### config.mk
export PLATFORM = ihp-sg13g2
export DESIGN_NAME = warpv_l15_port_arbiter
export DESIGN_NICKNAME = d
export VERILOG_FILES = /design/src/rtl/warpv_l15_pkg.sv /design/src/rtl/warpv_rr_arb2.sv /design/src/rtl/warpv_l15_port_arbiter.sv
export SDC_FILE = /design/constraint.sdc
export NUM_CORES = 1
export LEC_CHECK = 0
export BUFFER_PORTS_ARGS = -buffer_cell sg13g2_buf_2
export CAP_MARGIN = 5
export CORE_MARGIN = 20
export CORE_UTILIZATION = 50
export DETAILED_ROUTE_END_ITERATION = 7
export HOLD_SLACK_MARGIN = 0.15
export PLACE_DENSITY_LB_ADDON = 0.3
export SYNTH_ARGS = -nofsm -noshare
export SYNTH_HDL_FRONTEND = slang
export SYNTH_SLANG_ARGS = --single-unit
### constraint.sdc
create_clock -name clk -period 1.8 [get_ports clk]
set_clock_uncertainty 0.15 [all_clocks]
set_input_delay 0.54 -clock clk [delete_from_list [all_inputs] [get_ports clk]]
set_output_delay 0.54 -clock clk [all_outputs]
set_load 0.05 [all_outputs]
### src/rtl/warpv_l15_pkg.sv
// Shared types and constants for the WARP-V <-> OpenPiton L1.5 transducer slice:
// arbiter state encoding plus message constants lifted out of the transducer.
package warpv_l15_pkg;

   typedef enum logic [1:0] {
      ST_IDLE  = 2'd0,
      ST_ISSUE = 2'd1,
      ST_RESP  = 2'd2,
      ST_GAP   = 2'd3
   } arb_state_e;

   localparam logic [2:0] MSG_DATA_SIZE_0B  = 3'b000;
   localparam logic [2:0] MSG_DATA_SIZE_1B  = 3'b001;
   localparam logic [2:0] MSG_DATA_SIZE_2B  = 3'b010;
   localparam logic [2:0] MSG_DATA_SIZE_4B  = 3'b011;
   localparam logic [2:0] MSG_DATA_SIZE_8B  = 3'b100;
   localparam logic [2:0] MSG_DATA_SIZE_16B = 3'b101;
   localparam logic [2:0] MSG_DATA_SIZE_32B = 3'b110;
   localparam logic [2:0] MSG_DATA_SIZE_64B = 3'b111;

   localparam int L15_AMO_OP_WIDTH = 4;
   localparam int PHY_ADDR_WIDTH   = 40;

endpackage

### src/rtl/warpv_rr_arb2.sv
// Two-requester round-robin grant: when both request, the port that did not
// win last time is chosen. Purely combinational.
module warpv_rr_arb2 (
   input  logic valid0,
   input  logic valid1,
   input  logic last_grant,
   output logic gnt_valid,
   output logic gnt_port
);

   always_comb begin
      gnt_valid = valid0 | valid1;
      gnt_port  = (valid0 & valid1) ? ~last_grant : valid1;
   end

endmodule

### src/rtl/warpv_l15_port_arbiter.sv
// Shares the single transducer memory port between instruction fetch (port 0)
// and load/store (port 1); one outstanding request, round-robin, watchdog.
module warpv_l15_port_arbiter
   import warpv_l15_pkg::*;
#(
   parameter int GAP_CYCLES     = 1,
   parameter int TIMEOUT_CYCLES = 1023,
   parameter int CNT_W          = 10
) (
   input  logic        clk,
   input  logic        rst_n,
   input  logic        req0_valid,
   input  logic [31:0] req0_addr,
   input  logic [3:0]  req0_wstrb,
   input  logic [31:0] req0_wdata,
   output logic        req0_ready,
   output logic [31:0] req0_rdata,
   input  logic        req1_valid,
   input  logic [31:0] req1_addr,
   input  logic [3:0]  req1_wstrb,
   input  logic [31:0] req1_wdata,
   output logic        req1_ready,
   output logic [31:0] req1_rdata,
   output logic        mem_valid,
   output logic [31:0] mem_addr,
   output logic [3:0]  mem_wstrb,
   output logic [31:0] mem_wdata,
   input  logic        mem_ready,
   input  logic [31:0] mem_rdata,
   output logic        timeout_err,
   input  logic        err_clr,
   output logic [1:0]  dbg_state
);

   // Handshake: reqN_valid is held until a one-cycle reqN_ready strobe;
   // mem_valid is held with stable fields until mem_ready is seen in ISSUE.
   arb_state_e        state_q, state_d;
   logic              last_grant_q, last_grant_d;
   logic              grant_q, grant_d;
   logic [CNT_W-1:0]  cnt_q, cnt_d, cnt_inc;
   logic              mem_valid_q, mem_valid_d;
   logic [31:0]       mem_addr_q, mem_addr_d;
   logic [3:0]        mem_wstrb_q, mem_wstrb_d;
   logic [31:0]       mem_wdata_q, mem_wdata_d;
   logic              req0_ready_q, req0_ready_d;
   logic              req1_ready_q, req1_ready_d;
   logic [31:0]       req0_rdata_q, req0_rdata_d;
   logic [31:0]       req1_rdata_q, req1_rdata_d;
   logic              timeout_err_q, timeout_err_d;
   logic              arb_valid, arb_port;
   logic              resp_fire, timeout_set, expire;
   logic [31:0]       resp_data;

   warpv_rr_arb2 u_arb (
      .valid0     (req0_valid),
      .valid1     (req1_valid),
      .last_grant (last_grant_q),
      .gnt_valid  (arb_valid),
      .gnt_port   (arb_port)
   );

   always_comb begin
      state_d       = state_q;
      last_grant_d  = last_grant_q;
      grant_d       = grant_q;
      cnt_d         = cnt_q;
      mem_valid_d   = mem_valid_q;
      mem_addr_d    = mem_addr_q;
      mem_wstrb_d   = mem_wstrb_q;
      mem_wdata_d   = mem_wdata_q;
      req0_ready_d  = 1'b0;
      req1_ready_d  = 1'b0;
      req0_rdata_d  = req0_rdata_q;
      req1_rdata_d  = req1_rdata_q;
      resp_fire     = 1'b0;
      resp_data     = 32'd0;
      timeout_set   = 1'b0;
      cnt_inc       = cnt_q + CNT_W'(1);
      expire        = (TIMEOUT_CYCLES != 0) && (cnt_inc == CNT_W'(TIMEOUT_CYCLES));

      case (state_q)
         ST_IDLE: begin
            if (arb_valid) begin
               grant_d      = arb_port;
               last_grant_d = arb_port;
               mem_addr_d   = arb_port ? req1_addr  : req0_addr;
               mem_wstrb_d  = arb_port ? req1_wstrb : req0_wstrb;
               mem_wdata_d  = arb_port ? req1_wdata : req0_wdata;
               mem_valid_d  = 1'b1;
               cnt_d        = '0;
               state_d      = ST_ISSUE;
            end
         end
         ST_ISSUE: begin
            cnt_d = cnt_inc;
            // A response in the expiry cycle is real data, so it beats the watchdog.
            if (mem_ready) begin
               resp_fire = 1'b1;
               resp_data = mem_rdata;
            end else if (expire) begin
               resp_fire   = 1'b1;
               timeout_set = 1'b1;
            end
            if (resp_fire) begin
               mem_valid_d = 1'b0;
               state_d     = ST_RESP;
            end
         end
         ST_RESP: begin
            cnt_d   = '0;
            state_d = ST_GAP;
         end
         ST_GAP: begin
            if (cnt_inc == CNT_W'(GAP_CYCLES)) begin
               cnt_d   = '0;
               state_d = ST_IDLE;
            end else begin
               cnt_d = cnt_inc;
            end
         end
         default: state_d = ST_IDLE;
      endcase

      if (resp_fire) begin
         if (grant_q) begin
            req1_ready_d = 1'b1;
            req1_rdata_d = resp_data;
         end else begin
            req0_ready_d = 1'b1;
            req0_rdata_d = resp_data;
         end
      end

      timeout_err_d = timeout_err_q;
      if (timeout_set)  timeout_err_d = 1'b1;
      else if (err_clr) timeout_err_d = 1'b0;
   end

   always_ff @(posedge clk) begin
      if (!rst_n) begin
         state_q       <= ST_IDLE;
         last_grant_q  <= 1'b1;
         grant_q       <= 1'b0;
         cnt_q         <= '0;
         mem_valid_q   <= 1'b0;
         mem_addr_q    <= 32'd0;
         mem_wstrb_q   <= 4'd0;
         mem_wdata_q   <= 32'd0;
         req0_ready_q  <= 1'b0;
         req1_ready_q  <= 1'b0;
         req0_rdata_q  <= 32'd0;
         req1_rdata_q  <= 32'd0;
         timeout_err_q <= 1'b0;
      end else begin
         state_q       <= state_d;
         last_grant_q  <= last_grant_d;
         grant_q       <= grant_d;
         cnt_q         <= cnt_d;
         mem_valid_q   <= mem_valid_d;
         mem_addr_q    <= mem_addr_d;
         mem_wstrb_q   <= mem_wstrb_d;
         mem_wdata_q   <= mem_wdata_d;
         req0_ready_q  <= req0_ready_d;
         req1_ready_q  <= req1_ready_d;
         req0_rdata_q  <= req0_rdata_d;
         req1_rdata_q  <= req1_rdata_d;
         timeout_err_q <= timeout_err_d;
      end
   end

   assign mem_valid   = mem_valid_q;
   assign mem_addr    = mem_addr_q;
   assign mem_wstrb   = mem_wstrb_q;
   assign mem_wdata   = mem_wdata_q;
   assign req0_ready  = req0_ready_q;
   assign req1_ready  = req1_ready_q;
   assign req0_rdata  = req0_rdata_q;
   assign req1_rdata  = req1_rdata_q;
   assign timeout_err = timeout_err_q;
   assign dbg_state   = state_q;

endmodule

==> flow_metrics.env <==
export IMPL_synth_avg_cell_area_um2=18.0
export IMPL_multi_input_area_um2=5220
export IMPL_numClockSinks=150
export IMPL_cts_root_buf="buf_8"
export IMPL_grt_max_degree=17
export IMPL_port_buffers=311
export IMPL_holdWs_ns=0.152
export IMPL_max_cap_violations=0
export IMPL_track_usage_pct=11.1
export IMPL_startpoint_type="flip-flop"
export IMPL_cts_buffers=49
export IMPL_antenna_found_initial=0
export IMPL_yosysTopAreaCellShare_pct=55.5
export IMPL_die_y_um=203
export IMPL_clock_latency_ns=0.37
export IMPL_grt_setup_unrepaired="no"
export IMPL_drive_gt1_share_pct=29.5
export IMPL_ys_types=29
export IMPL_vias_per_cell=5.20
export IMPL_yosys_area_top_type="dfrbpq_1"
export IMPL_drt_iter0_drc=290
export IMPL_fin_nets=1469
export IMPL_hp_class="reg2reg"
export IMPL_synth_most_common_cell="dfrbpq_1"
export IMPL_finalMaxSlewViolations=0
export IMPL_status="finished, violations left"
export IMPL_crit_path_end_kind="output port"
export IMPL_yosysSeqAreaShare_pct=55.5
export IMPL_ctsResizeCount=0
export IMPL_drv_fanout=1
export IMPL_num_rows=42
export IMPL_dieArea_um2=41100
export IMPL_netlist_instances=734
export IMPL_grt_pass1_vias=6852
export IMPL_dr_pass1_iters=5
export IMPL_routed_wl_mm=34.6
export IMPL_final_cell_count_no_fill=1303
export IMPL_finalHoldViolations=0
export IMPL_io_pins=312
export IMPL_ir_drop_v=0.00866
export IMPL_ys_top_cells_by_count="150 x dfrbpq_1, 111 x nor2_1, 73 x a21oi_1, 71 x nand2_1, 71 x nor2b_1"
export IMPL_synth_seq_cells=150
export IMPL_power_density_nw_per_um2=519
export IMPL_finalSetupViolCount=0
export IMPL_vias=6774
export IMPL_worst_pin_slew_ns=0.284
export IMPL_hpwl_mm=26.9
export IMPL_tns_ns=0
export IMPL_fmax_ghz=0.584
export IMPL_place_inst=1222
export IMPL_cts_clk_slew_worst_paths_ns=0.03
export IMPL_min_period_over_period_pct=95.2
export IMPL_drc=0
export IMPL_grt_pass1_wl_mm=51.3
export IMPL_worstPathMaxFanout=7
export IMPL_design_core_area_um2=25800
export IMPL_relSlewSlack_pct=88.7
export IMPL_num_antenna_cells=0
export IMPL_gp_congestion=0.637
export IMPL_p_leak_nw=561
export IMPL_overflow=0
export IMPL_synth_flop_cell="dfrbpq_1"
export IMPL_synthToLayoutAreaGrowth_pct=45.4
export IMPL_crit_type="reg2out"
export IMPL_cp_arrival_ns=1.02
export IMPL_synth_area_um2=13200
export IMPL_taps=0
export IMPL_ff_latch_area_um2=7350
export IMPL_ys_warn_count=1
export IMPL_clock_path_buffers=3
export IMPL_min_period_ns=1.71
export IMPL_cts_max_level=5
export IMPL_fill_cells=1110
export IMPL_wl_per_cell_um=26.5
export IMPL_cts_tree="done"
export IMPL_post_cts_repair_setup_buffers=0
export IMPL_yosys_top_cells_area="dfrbpq_1 56%, mux2_1 9.3%, nor2_1 6.1%"
export IMPL_start_util_pct=51.4
export IMPL_ant_nets=0
export IMPL_violations="fanout limit"
export IMPL_die_w_um=203
export IMPL_cp_required_ns=1.11
-- layout by cell type (no fill, tap or decap), types with 4 or more instances in the layout --
cell           count
buf_2            321
dfrbpq_1         150
tiehi            150
nor2_1           111
a21oi_1           73
nor2b_1           71
nand2_1           71
mux2_1            68
buf_1             67
buf_8             42
o21ai_1           36
a21o_1            33
dlygate4sd3_1     22
buf_16            16
inv_1             14
nand2b_1           8
nor3_1             6
nand3_1            6
a22oi_1            6
xnor2_1            5
nand4_1            4
-- state kept, by name (all words and copies together) (netlist names) --
register      count
mem_addr         32
mem_wdata        32
req0_rdata       32
req1_rdata       32
cnt_q            10
mem_wstrb         4
dbg_state         2
grant_q           1
last_grant_q      1
mem_valid         1
req0_ready        1
req1_ready        1
timeout_err       1
-- repair_timing --
action / 4_1_cts / 5_1_grt
hold buffers: 22 / 0
hold endpoints to repair: 22 / 0
setup endpoints to repair: 0 / 0
-- area by class of cell --
cell class / count / share of cell area [%]
multi-input cells: 518 / 27.1
repair buffers: 422 / 20.9
flip-flops and latches: 150 / 38.2
tie cells: 150 / 5.66
inverters: 4 / 0.113
clock inverters: 10 / 0.283
clock buffers: 49 / 7.81
-- kinds of logic after synthesis --
kind of cell | count (synthesis) | share of synthesized area [%]
flops | 150 | 55.5
xor+xnor | 8 | 0.877
mux | 68 | 9.32
simple gates | 291 | 17.8
buf+inv | 65 | 5.00
compound gates | 151 | 11.5
other cells | 1 | 0.0548
-- where the power goes --
| group | internal, W | total (W) | switching [W] |
|---|---|---|---|
| logic | 0.000536 | 0.00132 | 0.000785 |
| clock network | 0.00265 | 0.00382 | 0.00117 |
| registers | 0.00477 | 0.00484 | 0.0000658 |
| total | 0.00796 | 0.00998 | 0.00202 |
-- worst max-delay path, stage by stage, from the launching register on --
cell and delay (ns):
dfrbpq_1 0.27, buf_1 0.19, buf_2 0.19
-- layer usage --
layer | routed length, µm | vias up | global-route usage [%]
Metal5 | 1 | - | 0
Metal4 | 1370 | 2 | 0.503
Metal3 | 13700 | 169 | 15.7
Metal2 | 19500 | 3047 | 29.7
Metal1 | - | 3556 | -
-- final timing paths --
check | endpoint | slack (ns) | cells past startpoint | startpoint
min | req0_rdata[14] | 0.15 | 2 | req0_rdata[14]
max | dbg_state[0] | 0.09 | 2 | dbg_state[0]
min reg2reg | req0_rdata[14] | 0.15 | 2 | req0_rdata[14]
max reg2reg | req0_rdata[18] | 0.15 | 6 | cnt_q[2]
-- metrics by stage --
| stage | area, µm² | total power (W) | setup WS [ns] | util (%) |
|---|---|---|---|---|
| after floorplan | 14300 | 0.00568 | 0.227 | - |
| after global placement | 17300 | 0.00612 | 0.105 | 67.3 |
| after detailed placement | 17300 | 0.00615 | 0.0568 | 67.3 |
| after CTS | 19200 | 0.0100 | 0.0816 | 74.7 |
| after global routing | 19200 | 0.0103 | 0.0350 | 74.7 |
| final | 19200 | 0.00998 | 0.0872 | 74.7 |
(Power assumes the default switching activity.)
